<file path="src/rtl/uart_tx_arbiter.sv">
// uart_tx_arbiter: packet-level round-robin arbiter sharing the UART transmit
// byte interface between two byte-stream requesters (0 = CPU, 1 = HW stream).
// A grant is held until the byte flagged last is accepted; a watchdog revokes
// the grant after TIMEOUT_CYCLES consecutive cycles without an accepted byte.
//
// Ports:
//   clk, cpu_rst_n          core clock, async active-low reset
//   req{0,1}_data/valid/last  requester byte streams
//   req{0,1}_ready          byte accepted when high with valid (combinational)
//   tx_data, tx_valid       registered byte toward the UART data_in
//   tx_ready                UART data_in_ready
//   grant                   one-hot owner, 2'b00 when idle
//   timeout                 one-cycle pulse when the watchdog revokes a grant
module uart_tx_arbiter #(
  parameter int unsigned TIMEOUT_CYCLES = 1024
) (
  input  logic       clk,
  input  logic       cpu_rst_n,
  input  logic [7:0] req0_data,
  input  logic       req0_valid,
  input  logic       req0_last,
  output logic       req0_ready,
  input  logic [7:0] req1_data,
  input  logic       req1_valid,
  input  logic       req1_last,
  output logic       req1_ready,
  output logic [7:0] tx_data,
  output logic       tx_valid,
  input  logic       tx_ready,
  output logic [1:0] grant,
  output logic       timeout
);

  localparam int unsigned CNT_W = (TIMEOUT_CYCLES > 1) ? $clog2(TIMEOUT_CYCLES) : 1;
  localparam logic [CNT_W-1:0] CNT_MAX = CNT_W'(TIMEOUT_CYCLES - 1);

  typedef enum logic [1:0] {
    IDLE = 2'd0,
    OWN0 = 2'd1,
    OWN1 = 2'd2
  } state_t;

  state_t           state_q, state_d;
  logic             last_served_q, last_served_d;
  logic [CNT_W-1:0] cnt_q, cnt_d;
  logic [7:0]       tx_data_d;
  logic             tx_valid_d;
  logic             timeout_d;

  logic             reg_free;
  logic             sel_valid;
  logic             sel_last;
  logic [7:0]       sel_data;
  logic             accept;

  // Output register can take a new byte when empty or draining this cycle.
  assign reg_free   = ~tx_valid | tx_ready;

  // Current owner's byte stream.
  assign sel_valid  = (state_q == OWN1) ? req1_valid : req0_valid;
  assign sel_last   = (state_q == OWN1) ? req1_last  : req0_last;
  assign sel_data   = (state_q == OWN1) ? req1_data  : req0_data;
  assign accept     = (state_q != IDLE) & sel_valid & reg_free;

  assign req0_ready = (state_q == OWN0) & reg_free;
  assign req1_ready = (state_q == OWN1) & reg_free;
  assign grant      = {state_q == OWN1, state_q == OWN0};

  // Next-state, output register and watchdog logic.
  always_comb begin
    state_d       = state_q;
    last_served_d = last_served_q;
    cnt_d         = '0;
    tx_valid_d    = tx_valid & ~tx_ready;
    tx_data_d     = tx_data;
    timeout_d     = 1'b0;
    unique case (state_q)
      IDLE: begin
        // On a tie the requester not served last wins.
        if (req0_valid && req1_valid) begin
          state_d = last_served_q ? OWN0 : OWN1;
        end else if (req0_valid) begin
          state_d = OWN0;
        end else if (req1_valid) begin
          state_d = OWN1;
        end
      end
      OWN0, OWN1: begin
        // An accept outranks a watchdog expiry in the same cycle.
        if (accept) begin
          tx_data_d  = sel_data;
          tx_valid_d = 1'b1;
          if (sel_last) begin
            state_d       = IDLE;
            last_served_d = (state_q == OWN1);
          end
        end else if (cnt_q == CNT_MAX) begin
          state_d       = IDLE;
          last_served_d = (state_q == OWN1);
          timeout_d     = 1'b1;
        end else begin
          cnt_d = cnt_q + CNT_W'(1);
        end
      end
      default: state_d = IDLE;
    endcase
  end

  // State and output registers.
  always_ff @(posedge clk or negedge cpu_rst_n) begin
    if (!cpu_rst_n) begin
      state_q       <= IDLE;
      last_served_q <= 1'b1;
      cnt_q         <= '0;
      tx_data       <= 8'h00;
      tx_valid      <= 1'b0;
      timeout       <= 1'b0;
    end else begin
      state_q       <= state_d;
      last_served_q <= last_served_d;
      cnt_q         <= cnt_d;
      tx_data       <= tx_data_d;
      tx_valid      <= tx_valid_d;
      timeout       <= timeout_d;
    end
  end

endmodule

</file>
<file path="config.mk">
export PLATFORM = ihp-sg13g2
export DESIGN_NAME = uart_tx_arbiter
export DESIGN_NICKNAME = d
export VERILOG_FILES = /design/src/rtl/uart_tx_arbiter.sv
export SDC_FILE = /design/constraint.sdc
export NUM_CORES = 1
export LEC_CHECK = 0
export ABC_AREA = 1
export BUFFER_PORTS_ARGS = -buffer_cell sg13g2_buf_2
export CORE_MARGIN = 20
export CORE_UTILIZATION = 35
export CTS_CLUSTER_DIAMETER = 80
export CTS_CLUSTER_SIZE = 4
export DETAILED_ROUTE_END_ITERATION = 7
export GPL_ROUTABILITY_DRIVEN = 0
export PLACE_DENSITY = 0.62
export SLEW_MARGIN = 15
export SYNTH_ARGS = -nofsm -noshare
export SYNTH_HDL_FRONTEND = slang
export SYNTH_SLANG_ARGS = --single-unit
</file>
<file path="constraint.sdc">
create_clock -name clk -period 2.1 [get_ports clk]
set_clock_uncertainty 0.05 [all_clocks]
set_input_delay 0.315 -clock clk [delete_from_list [all_inputs] [get_ports clk]]
set_output_delay 0.315 -clock clk [all_outputs]
set_load 0.02 [all_outputs]
</file>
<file path="ihp-sg13g2_excerpts/config.mk">
# Some lines of ihp-sg13g2/config.mk
# A value set with ?= is a default, which the design's own settings replace.
export DONT_USE_CELLS += \
sg13g2_lgcp_1 \
sg13g2_sighold \
sg13g2_slgcp_1 \
sg13g2_dfrbp_2
export MIN_ROUTING_LAYER    ?= Metal2
export MAX_ROUTING_LAYER    ?= Metal5
</file>
<file path="ihp-sg13g2_excerpts/tech.lef">
# Some lines of ihp-sg13g2/lef/sg13g2_tech.lef
LAYER Metal2
  TYPE ROUTING ;
  DIRECTION VERTICAL ;
  PITCH 0.48 ;
  WIDTH 0.20 ;
END Metal2
LAYER Metal3
  TYPE ROUTING ;
  DIRECTION HORIZONTAL ;
  PITCH 0.42 ;
  WIDTH 0.20 ;
END Metal3
LAYER Metal4
  TYPE ROUTING ;
  DIRECTION VERTICAL ;
  PITCH 0.48 ;
  WIDTH 0.20 ;
END Metal4
LAYER Metal5
  TYPE ROUTING ;
  DIRECTION HORIZONTAL ;
  PITCH 0.42 ;
  WIDTH 0.20 ;
END Metal5
# Some lines of ihp-sg13g2/lef/sg13g2_stdcell.lef
SITE CoreSite
  CLASS CORE ;
  SIZE 0.48 BY 3.78 ;
END CoreSite
</file>
<file path="ihp-sg13g2_excerpts/setRC.tcl">
# Some lines of ihp-sg13g2/setRC.tcl
# kohm/um and pF/um, for estimates until the routed wires are extracted.
set_layer_rc -layer Metal2 -resistance 2.53519E-03 -capacitance 1.69121E-04
set_layer_rc -layer Metal3 -resistance 1.54329E-03 -capacitance 1.82832E-04
set_layer_rc -layer Metal4 -resistance 6.31424E-04 -capacitance 1.66454E-04
set_layer_rc -layer Metal5 -resistance 6.84051E-04 -capacitance 8.57431E-05
set_wire_rc -signal -resistance 2.07259E-03 -capacitance 1.73072E-04
set_wire_rc -clock -resistance 2.48603E-03 -capacitance 1.44812E-04
</file>
<file path="ihp-sg13g2_excerpts/cells.lib">
/* Parts of the Liberty data used for synthesis and timing (excerpt, values as in the source). It
   holds, for a selection of cell families, the type with the most total area after synthesis of run
   1. Some cells of the worst setup path after synthesis of run 1 are included. Some of that path's
   arcs have their delay table, in full. The other tables are samples, cut to their first index
   points. Other cells, attributes and tables are omitted. */
/* ihp-sg13g2/lib/sg13g2_stdcell_typ_1p20V_25C.lib */
library (sg13g2_stdcell_typ_1p20V_25C) {
  delay_model : table_lookup;
  capacitive_load_unit (1,pf);
  leakage_power_unit : "1pW";
  time_unit : "1ns";
  voltage_unit : "1V";
  input_threshold_pct_fall : 50;
  input_threshold_pct_rise : 50;
  nom_temperature : 25;
  nom_voltage : 1.2;
  output_threshold_pct_fall : 50;
  output_threshold_pct_rise : 50;
  slew_lower_threshold_pct_fall : 20;
  slew_lower_threshold_pct_rise : 20;
  slew_upper_threshold_pct_fall : 80;
  slew_upper_threshold_pct_rise : 80;
  operating_conditions (sg13g2_stdcell_typ_1p20V_25C) {
    process : 1;
    temperature : 25;
    voltage : 1.2;
  }
  power_lut_template (POWER_7x7ds1) {
    variable_1 : input_transition_time;
    variable_2 : total_output_net_capacitance;
  }
  lu_table_template (TIMING_DELAY_7x7ds1) {
    variable_1 : input_net_transition;
    variable_2 : total_output_net_capacitance;
  }
  power_lut_template (passive_POWER_7x1ds1) {
    variable_1 : input_transition_time;
  }
  cell (sg13g2_dfrbpq_1) {
    area : 48.9888;
    cell_leakage_power : 510.516;
    pin (Q) {
      direction : "output";
      function : "IQ";
    }
    pin (CLK) {
      direction : "input";
      capacitance : 0.00276968;
      internal_power () {
        rise_power (passive_POWER_7x1ds1) {
          index_1 ("0.0186, 0.0966, 0.174");
          values ( \
            "0.0110468, 0.0106605, 0.0106869" \
          );
        }
      }
    }
    pin (D) {
      direction : "input";
      capacitance : 0.00141962;
    }
    pin (RESET_B) {
      direction : "input";
      capacitance : 0.00508666;
    }
    ff (IQ,IQN) {
      clear : "RESET_B'";
      clocked_on : "CLK";
      next_state : "D";
    }
  }
  cell (sg13g2_inv_1) {
    area : 5.4432;
    cell_leakage_power : 63.0032;
    pin (Y) {
      direction : "output";
      function : "!(A)";
    }
    pin (A) {
      direction : "input";
      capacitance : 0.00286745;
    }
  }
  cell (sg13g2_nand2_1) {
    area : 7.2576;
    cell_leakage_power : 81.2456;
    pin (Y) {
      direction : "output";
      function : "!(A*B)";
      timing () {
        related_pin : "B";
        timing_sense : negative_unate;
        timing_type : combinational;
        cell_rise (TIMING_DELAY_7x7ds1) {
          index_1 ("0.0186, 0.0966, 0.174, 0.3294, 0.6408, 1.263, 2.5074");
          index_2 ("0.001, 0.0234, 0.039, 0.0648, 0.108, 0.18, 0.3");
          values ( \
            "0.0264791, 0.090237, 0.133536, 0.204924, 0.324401, 0.523744, 0.855106", \
            "0.0522366, 0.133473, 0.178013, 0.249646, 0.36911, 0.568743, 0.899858", \
            "0.0659379, 0.1681, 0.217453, 0.29175, 0.411651, 0.610547, 0.942475", \
            "0.0840519, 0.222351, 0.284003, 0.369849, 0.497313, 0.699015, 1.03054", \
            "0.106256, 0.301444, 0.384298, 0.495999, 0.649235, 0.869541, 1.20945", \
            "0.131124, 0.403961, 0.522651, 0.673976, 0.877915, 1.15026, 1.53505", \
            "0.154918, 0.530652, 0.699457, 0.919187, 1.20134, 1.57142, 2.06205" \
          );
        }
      }
    }
    pin (A) {
      direction : "input";
      capacitance : 0.00288593;
    }
    pin (B) {
      direction : "input";
      capacitance : 0.00297812;
    }
  }
  cell (sg13g2_nor2_1) {
    area : 7.2576;
    cell_leakage_power : 82.9235;
    pin (Y) {
      direction : "output";
      function : "!(A+B)";
    }
    pin (A) {
      direction : "input";
      capacitance : 0.00304068;
    }
    pin (B) {
      direction : "input";
      capacitance : 0.00291906;
    }
  }
  cell (sg13g2_o21ai_1) {
    area : 9.072;
    cell_leakage_power : 126.64;
    pin (Y) {
      direction : "output";
      function : "!((A1+A2)*B1)";
      timing () {
        related_pin : "A1";
        timing_sense : negative_unate;
        timing_type : combinational;
        cell_rise (TIMING_DELAY_7x7ds1) {
          index_1 ("0.0186, 0.0966, 0.174, 0.3294, 0.6408, 1.263, 2.5074");
          index_2 ("0.001, 0.0234, 0.039, 0.0648, 0.108, 0.18, 0.3");
          values ( \
            "0.0668415, 0.223627, 0.330984, 0.508018, 0.804765, 1.29807, 2.12143", \
            "0.0953483, 0.256032, 0.363672, 0.540956, 0.837477, 1.33134, 2.15476", \
            "0.113884, 0.283765, 0.391799, 0.569293, 0.86581, 1.36012, 2.18272", \
            "0.14018, 0.334521, 0.447091, 0.626565, 0.923634, 1.41808, 2.24234", \
            "0.177062, 0.419033, 0.545726, 0.737104, 1.04045, 1.5361, 2.35958", \
            "0.230108, 0.545586, 0.69841, 0.92049, 1.25197, 1.76604, 2.59242", \
            "0.311662, 0.729801, 0.929623, 1.20332, 1.59581, 2.17108, 3.04503" \
          );
        }
      }
      internal_power () {
        related_pin : "B1";
        rise_power (POWER_7x7ds1) {
          index_1 ("0.0186, 0.0966, 0.174");
          index_2 ("0.001, 0.0234");
          values ( \
            "0.00172614, 0.00224959", \
            "0.00156982, 0.00200902", \
            "0.00172095, 0.00186158" \
          );
        }
      }
    }
    pin (A1) {
      direction : "input";
      capacitance : 0.00337155;
    }
    pin (A2) {
      direction : "input";
      capacitance : 0.0033406;
    }
    pin (B1) {
      direction : "input";
      capacitance : 0.00320963;
    }
  }
}
</file>
; After elaboration in Yosys (flattened, before gate mapping)
; Index checks and enable logic that the tools add are counted.
[classes]
n_mux = 22
reduce_logical = 8
bitwise_logic = 8
add_sub_neg = 1
eq_ne = 7
[op_table]
columns = cell, count
row1 = 10-bit two-way mux, 3
row2 = 2-bit two-way mux, 7
row3 = 10-bit by 1-bit adder with 10-bit output (second input constant), 1
row4 = 10-bit == test (second input constant), 1
row5 = 1-bit two-way mux, 10
row6 = 8-bit two-way mux, 1
row7 = 3-bit != test (second input constant), 2
row8 = 3-bit AND reduction, 2
row9 = 1-bit bitwise AND, 5
row10 = 4-bit != test (second input constant), 1
row11 = 2-bit one-hot mux with 2 select lines, 1
row12 = 2-bit nonzero test, 2
row13 = 2-bit by 1-bit == test with 1-bit output (second input constant), 1
row14 = 2-bit == test (second input constant), 1
row15 = 2-bit logical NOT, 1
row16 = 2-bit != test (second input constant), 1
row17 = 1-bit NOT, 2
row18 = 2-bit AND reduction, 1
row19 = 2-bit OR reduction, 1
row20 = 1-bit logical AND, 1
row21 = 1-bit bitwise OR, 1
[word_totals]
inputBits = 23
out_inout_bits = 14
register_bits = 23
wordCells = 52

; Longest topological paths before layout
; Gate-level depths: netlist of run 1.
[depth]
ltp_word = 6
ltp_mapped = 12
ltp_nobuf = 12

; Worst setup path after synthesis of run 1
; Ideal clock, no wire load.
[synth_timing]
path_type = reg2reg
start = register state_q[1]
end = register tx_data[0]
arrival_ns = 1.040
path_buffers = 1
t_required_ns = 1.922
synth_period_minus_slack_ns = 1.217
slack_ns = 0.883
path_stages_with_launch = 10
setup_ns = 0.128
cell_sequence = dfrbpq_1 > inv_1 > nor2_1 > inv_1 > nor2_1 > nand2_1 > nand2_1 > nand2_2 > buf_2 > o21ai_1
[synth_via]
elab_chain_cells = 5
word_cells_on_any_way = 9
classes_between = eq/ne (2) / mux (2) / bitwise (2) / reduce/logical (3)
[synth_lines]
columns = item, line
row1 = "start, declared", 43  ; state_t state_q, state_d;
row2 = "start signal, assigned", 119  ; state_q <= state_d;
row3 = 2-bit == test, "60, 62, 77"
row4 = 1-bit two-way mux, 60  ; assign sel_valid = (state_q == OWN1) ? req1_valid : req0_valid;
row5 = 1-bit bitwise AND (2 in series), 63  ; assign accept = (state_q != IDLE) & sel_valid & reg_free;
row6 = 2-bit AND reduction (no line), --
row7 = "end signal, assigned", 122  ; tx_data <= tx_data_d;
row8 = "end, declared", 27  ; output logic [7:0] tx_data,
; Parallel ways exist; a longest one is shown, timed or not.
; A chain may end at the register's enable or synchronous reset.

; Worst setup path in the final report of run 1
[layout_timing]
start = register state_q[1]
end = register tx_data[5]
; Same word-level chain as after synthesis.

; Use of the excerpt's cells after synthesis of run 1
[synth_cell_usage]
columns = cell_type, count, area_um2
row1 = dfrbpq_1, 23, 1126.7
row2 = o21ai_1, 18, 163.3
row3 = nand2_1, 18, 130.6
row4 = nor2_1, 17, 123.4
row5 = inv_1, 12, 65.3
row6 = types not in the excerpt (14), 45, 444.5
row7 = all cells, 133, 2053.9

; Cell delays on the worst setup path before layout of run 1
; Ideal clock, no wire load.
[synth_launch]
path_type = reg2reg
launch_clk_at_ns = 0.0000
[synth_arcs]
columns = cell_type, pins, edges, input_transition_ns, fanout, load_cap_pF, cell_delay_ns
row1 = dfrbpq_1, CLK->Q, rise->rise, 0.0000, 4, 0.0121, 0.1796
row2 = inv_1, A->Y, rise->fall, 0.0597, 4, 0.0115, 0.0612
row3 = nor2_1, B->Y, fall->rise, 0.0482, 3, 0.0084, 0.0892
row4 = inv_1, A->Y, rise->fall, 0.0909, 2, 0.0084, 0.0633
row5 = nor2_1, B->Y, fall->rise, 0.0450, 2, 0.0229, 0.1770
row6 = nand2_1, A->Y, rise->fall, 0.2042, 1, 0.0029, 0.0810
row7 = nand2_1, B->Y, fall->rise, 0.0604, 3, 0.0118, 0.0754
row8 = nand2_2, A->Y, rise->fall, 0.0673, 8, 0.0225, 0.0940
row9 = buf_2, A->X, fall->fall, 0.0838, 10, 0.0320, 0.1337
row10 = o21ai_1, A1->Y, fall->rise, 0.0617, 1, 0.0014, 0.0855
[synth_capture]
arrival_ns = 1.0398
t_required_ns = 1.9224
slack_ns = 0.8826

==> impl_metrics.toml, run 1 <==
[placement]
dp_hpwl_mm = 3.29
placed_cells = 173
place_area_mm2 = 0.00241
numPortBuffers = 36
pre_cts_ws_ps = 579

[global_route]
overflow = 0
grt_max_degree = 9
grt_pass1_vias = 1021
grt_pass1_wl_mm = 6.21
track_usage_pct = 4.15
antenna_found_initial = 0

[power_and_ir_drop]
ir_drop_uv = 3700
p_total_mw = 1.42
power.density_mw_per_mm2 = 571
p_leak_nw = 199

[logic_synthesis]
yosysMostFrequentCell = "dfrbpq_1"
yosysWarnings = 1
synth_top_area_share_pct = 54.9
synth_area_per_cell_um2 = 15.4
synthDistinctLibCells = 19
synth_nets = 156
synth_area_mm2 = 0.00205
synthCells = 133
ys_seq_elements = 23
yosysTopAreaCell = "dfrbpq_1"
yosys-top-cells-count = "dfrbpq_1 (23), nand2_1 (18), o21ai_1 (18)"
synth.area.top_cells = "dfrbpq_1 (55%), o21ai_1 (8.0%), nand2_1 (6.4%)"
synth-seq-area-share_pct = 54.9
synth_ff_type = "dfrbpq_1"

[clock_network]
cts-root-buf = "buf_4"
clk_path_buf_depth = 2
cts_hold_buf = 0
clock_latency_ps = 190
cts_setup_buffers = 0
cts.clk_slew.worst_paths_ps = 50
cts_buffers = 5
h-tree-depth = 2
cts.sinks = 23
cts_resized = 0
cts_tree = "built"

[cells_and_area]
syn2layout_area_growth_pct = 21.0
finish.instance_area_mm2 = 0.00249
stdcell_count = 179
drive_gt1_share_pct = 27.4
antenna_cells = 0
fin_nets = 203
postLayoutCoreUtil_pct = 45.3

[route]
drtIter0Drc = 62
routed_via_density = 5.57
drc = 0
wl_per_cell_um = 22.3
routed_wl_mm = 3.98
ant_nets = 0
vias = 997
drt_first_pass_iters = 4

[die]
ios = 37
die_y_um = 117
start_util_pct = 37.5
die_w_um = 117
core_area_mm2 = 0.00548
tapCellCount = 0
core.rowCount = 19
dieArea_mm2 = 0.0136

[critical_path]
start_kind = "flop"
cp_max_fo = 8
crit_path_end_kind = "flop"
cp.required_ps = 2110
arrival_ps = 1570
critPathKind = "reg -> reg"

[timing]
fin_crit_sh_pct = 74.3
worst_pin_slew_ps = 292
period_minus_slack_ps = 1560
setup_slack_ps = 540
slew_violations = 0
setup_violations = 0
hold_viol_final = 0
fmax_mhz = 641
whs_ps = 236
drv_fanout = 0
fin_setup_tns_ps = 0
rsz0062_at_grt = "no"
relSlewSlack_pct = 88.3

[status]
status = "complete, no violations"

[worst_hold_path]
hold_class = "reg -> reg"

[flow_run]
maxCapViolations = 0
[area by class of cell]
class	instances	area, um2
clock buffers	5	72.6
fillers	332	3000
flip-flops and latches	23	1130
inverters	14	90.7
repair buffers	44	385
multi-input cells	92	806
clock inverters	1	5.44
[report_power, final]
part	internal, mW	switching (mW)
clock network	0.0891	0.0890
registers	0.759	0.0466
logic	0.165	0.271
total	1.01	0.407
[per-layer routing]
layer	vias to the layer above	global-route usage, %	wire length, um
Metal5	-	0	0
Metal4	0	0	52
Metal3	16	7.43	1950
Metal1	543	-	-
Metal2	438	9.38	1980
[placed cells by master, fill, tap and decap left out, types with 2 or more instances in the layout]
master    instances
buf_1             8
buf_2            36
nand3_1           5
nor2b_1           2
nand2b_1         11
inv_1            13
dfrbpq_1         23
buf_4             5
nand2_2           3
nor2_1           17
nor3_1           10
o21ai_1          18
nand2_1          18
nand4_1           3
nor3_2            2
[cells by family after synthesis]
kind of cell,share of synthesized area [%]
buffers and inverters,5.92
DFF,54.9
and+or+nand+nor,30.8
AOI/OAI and AO/OA,8.39
[worst max-delay path, cell delays in order (launching register included)]
cell	delay, ps
dfrbpq_1	220
inv_1	80
nor2_1	250
inv_1	120
nor2_1	90
nand2_1	60
nand2_1	80
nand2_2	80
buf_1	140
buf_1	150
o21ai_1	100
[state kept, by name, summed over array words and instances, names as in the netlist]
| signal | cells |
|---|---|
| last_served_q | 1 |
| cnt_q | 10 |
| timeout | 1 |
| state_q | 2 |
| tx_valid | 1 |
| tx_data | 8 |
[worst paths after layout]
check | start | to | slack (ps) | depth (start not counted)
worst min register to register | cnt_q[0] | cnt_q[0] | 240 | 1
worst min-delay path | cnt_q[0] | cnt_q[0] | 240 | 1
min in group asynchronous | cpu_rst_n | tx_data[1] | 280 | 1
max in group asynchronous | cpu_rst_n | cnt_q[6] | 1220 | 3
worst max register to register | state_q[1] | tx_data[5] | 540 | 10
worst max-delay path | state_q[1] | tx_data[5] | 540 | 10
Note: power is estimated with default switching activity, not from simulation.
==> inputs of run 2 (changes only) <==
==> constraint.sdc (replaced) <==
create_clock -name clk -period 1.5 [get_ports clk]
set_clock_uncertainty 0.05 [all_clocks]
set_input_delay 0.225 -clock clk [delete_from_list [all_inputs] [get_ports clk]]
set_output_delay 0.225 -clock clk [all_outputs]
set_load 0.02 [all_outputs]
==> impl_metrics.toml, run 2 (synthesized netlist as in run 1, its figures left out) <==
[status]
status = "complete, no violations"

[cells_and_area]
syn2layout_area_growth_pct = 22.5
antenna_cells = 0
final_common_cell = "buf_2"
drive_gt1_share_pct = 27.3
fin_nets = 207
postLayoutCoreUtil_pct = 45.9
reg.largest.list = "cnt_q (10), tx_data (8), state_q (2)"
final_cell_mix = "buf_2 (37), dfrbpq_1 (23), nand2_1 (18), o21ai_1 (18), nor2_1 (17)"
largest-register = "cnt_q"
largest_reg_flops = 10

[power_and_ir_drop]
power.density_mw_per_mm2 = 798
ir_drop_uv = 8480
p_leak_nw = 195

[die]
dieArea_mm2 = 0.0136
core.rowCount = 19
ios = 37
start_util_pct = 37.5
tapCellCount = 0
die_w_um = 117
die_y_um = 117
core_area_mm2 = 0.00548

[timing]
fin_crit_sh_pct = 89.2
setup_violations = 0
slew_violations = 0
relSlewSlack_pct = 92.1
fmax_mhz = 747
rsz0062_at_grt = "no"
drv_fanout = 0
period_minus_slack_ps = 1340
whs_ps = 179
fin_setup_tns_ps = 0
hold_viol_final = 0
setup_slack_ps = 162
worst_pin_slew_ps = 198

[placement]
numPortBuffers = 36
pre_cts_ws_ps = 132
dp_hpwl_mm = 3.25

[worst_hold_path]
hold_class = "in -> async"

[clock_network]
cts_hold_buf = 0
cts_resized = 0
cts-root-buf = "buf_4"
clk_path_buf_depth = 2
cts.sinks = 23
cts.clk_slew.worst_paths_ps = 40
cts_setup_buffers = 0
clock_latency_ps = 190
cts_tree = "built"
h-tree-depth = 2
cts_buffers = 5

[route]
routed_wl_mm = 3.98
routed_via_density = 5.40
wl_per_cell_um = 21.7
drt_first_pass_iters = 4
drc = 0
drtIter0Drc = 33
ant_nets = 0
vias = 988

[critical_path]
crit_path_end_kind = "flop"
critPathKind = "reg -> reg"
start_kind = "flop"
cp_max_fo = 4
cp.required_ps = 1510
reg2reg_setup_slack_ps = 160
arrival_ps = 1350

[global_route]
grt_pass1_vias = 1030
overflow = 0
antenna_found_initial = 0
track_usage_pct = 4.29
grt_pass1_wl_mm = 6.44
grt_max_degree = 9

[flow_run]
maxCapViolations = 0
run 2: area by class of cell:
class	instances	area [um2]
Clock inverter	1	5.44
Multi-Input combinational cell	92	806
Fill cell	344	2960
Inverter	14	90.7
Timing Repair Buffer	48	415
Sequential cell	23	1130
Clock buffer	5	72.6
run 2: through the flow:
stage | total power, mW | cells | instance area (um2)
floorplan | 1.52 | 133 | 2050
global placement | 1.75 | 176 | 2430
detailed placement | 1.77 | 176 | 2430
CTS | 2.03 | 182 | 2510
global route | 2.13 | 183 | 2520
finish | 2.01 | 183 | 2520
run 2: routing by layer:
metal | vias up | wire length (um) | GRT usage, %
Metal1 | 549 | - | -
Metal5 | - | 0 | 0
Metal3 | 8 | 1870 | 7.40
Metal2 | 431 | 2050 | 10.1
Metal4 | 0 | 58 | 0
run 2: final timing paths:
path,start,end,cells after the start
hold reg to reg,cnt_q[0],cnt_q[0],1
max in group asynchronous,cpu_rst_n,cnt_q[8],2
setup / recovery,cnt_q[2],last_served_q,8
setup reg to reg,cnt_q[2],last_served_q,8
min in group clk,req0_data[4],tx_data[4],3
hold / removal,cpu_rst_n,tx_data[4],1
run 2: power breakdown:
part           internal (mW)  switching, mW
clock network          0.125          0.131
logic                  0.240          0.383
registers               1.06         0.0656
run 2: worst max-delay path: stages (launching register included):
cell and delay, ps:
dfrbpq_1 250, inv_8 40, nor3_2 140, nand4_1 180
nor3_2 140, nand3_1 180, nand2_1 80, nand2_2 50
o21ai_1 90
==> inputs of run 3 (changes only) <==
==> constraint.sdc (replaced) <==
create_clock -name clk -period 1.3 [get_ports clk]
set_clock_uncertainty 0.05 [all_clocks]
set_input_delay 0.195 -clock clk [delete_from_list [all_inputs] [get_ports clk]]
set_output_delay 0.195 -clock clk [all_outputs]
set_load 0.02 [all_outputs]
==> impl_metrics.toml, run 3 (synthesized netlist as in run 1, its figures left out) <==
[critical_path]
critPathKind = "reg -> reg"
r2r-start = "cnt_q[2]"
r2r-end = "last_served_q"
reg2reg_setup_slack_ps = 110
reg2regPathDepth = 8
cp.required_ps = 1320
startpoint = "cnt_q[2]"
start_kind = "flop"
crit_path_end = "last_served_q"
cp_max_fo = 4
arrival_ps = 1210
crit_path_end_kind = "flop"

[die]
ios = 37
core_area_mm2 = 0.00548
tapCellCount = 0
die_w_um = 117
dieArea_mm2 = 0.0136
die_y_um = 117
start_util_pct = 37.5
core.rowCount = 19

[global_route]
grt_use_metal2_pct = 10.6
track_usage_pct = 4.25
grt_pass1_wl_mm = 6.29
top_usage_layer = "Metal2"
grt_pass1_vias = 998
use_metal3_pct = 6.86
antenna_found_initial = 0
grt_max_degree = 9
use_metal4_pct = 0
overflow = 0

[cells_and_area]
reg.largest.list = "cnt_q (10), tx_data (8), state_q (2)"
finish.instance_area_mm2 = 0.00256
largest_reg_flops = 10
largest-register = "cnt_q"
syn2layout_area_growth_pct = 24.8
final_cell_mix = "buf_2 (37), dfrbpq_1 (22), nand2_1 (18), o21ai_1 (18)"
antenna_cells = 0
final_common_cell = "buf_2"
fin_nets = 212
drive_gt1_share_pct = 28.7

[worst_hold_path]
hold_class = "in -> reg"
holdPathStages = 3

[power_and_ir_drop]
power.density_mw_per_mm2 = 914
p_leak_nw = 194
ir_drop_uv = 6780

[clock_network]
cts-root-buf = "buf_4"
cts_buffers = 5
cts_hold_buf = 0
clock_latency_ps = 190
cts_tree = "built"
cts.clk_slew.worst_paths_ps = 50
clk_path_buf_depth = 2
cts.sinks = 23
h-tree-depth = 2

[timing]
hold_viol_final = 0
drv_fanout = 0
rsz0062_at_grt = "no"
fin_setup_tns_ps = 0
period_minus_slack_ps = 1190
fin_crit_sh_pct = 91.7
setup_violations = 0
worst_pin_slew_ps = 210
fmax_mhz = 839
relSlewSlack_pct = 91.6
slew_violations = 0

[route]
ant_nets = 0
drt_first_pass_iters = 4
drtIter0Drc = 62
drc = 0
wl_per_cell_um = 21.6
routed_via_density = 5.36
vias = 1008
routed_wl_mm = 4.07

[flow_run]
maxCapViolations = 0

[status]
status = "complete, no violations"

[placement]
dp_hpwl_mm = 3.30
place_area_mm2 = 0.00246
numPortBuffers = 36
==> run 3: worst max-delay path: stages, from the launching register on <==
cell      delay [ps]
dfrbpq_1         240
inv_8             40
nor3_2           110
nand4_1          150
nor3_2           110
nand3_1          170
nand2_1           80
nand2_2           60
o21ai_1           70
==> run 3: metrics by stage <==
stage	util, %	setup slack [ps]	power [mW]	std cells	hold WS (ps)
4_1_cts	46.3	15.1	2.35	186	174
2_1_floorplan	-	82.6	1.76	133	209
5_1_grt	46.8	3.80	2.47	188	180
6_report	46.8	108	2.34	188	184
3_3_place_gp	44.9	113	2.03	180	219
3_5_place_dp	44.9	42.7	2.05	180	227
==> run 3: how the worst min path moves through the flow <==
stage | start | endpoint | slack (ps)
floorplan | cnt_q[0] | cnt_q[0] | 210
CTS | req0_data[2] | tx_data[2] | 170
finish | req0_data[2] | tx_data[2] | 180
detailed placement | cnt_q[0] | cnt_q[0] | 230
global route | req0_data[0] | tx_data[0] | 180
global placement | cnt_q[0] | cnt_q[0] | 220
==> run 3: area by class of cell <==
| class | count | area [um2] |
|---|---|---|
| fillers | 342 | 2920 |
| clock buffers | 5 | 72.6 |
| flip-flops and latches | 23 | 1130 |
| repair buffers | 53 | 452 |
| multi-input cells | 92 | 813 |
| clock inverters | 1 | 5.44 |
| inverters | 14 | 92.5 |
==> run 3: layer usage <==
layer | up-vias | part of all wire [%] | routed length, um
Metal1 | 562 | - | -
Metal2 | 434 | 53 | 2160
Metal3 | 12 | 46 | 1870
Metal4 | 0 | 0.88 | 36
Metal5 | - | 0 | 0
==> run 3: timing repair <==
action / 4_1_cts / 5_1_grt
setup buffers: 0 / 2
gates resized for setup: 0 / 4
endpoints found under the setup margin: 0 / 24
==> run 3: power breakdown <==
part,internal (mW),switching [mW]
Sequential,1.23,0.0796
Combinational,0.293,0.447
Clock,0.144,0.151
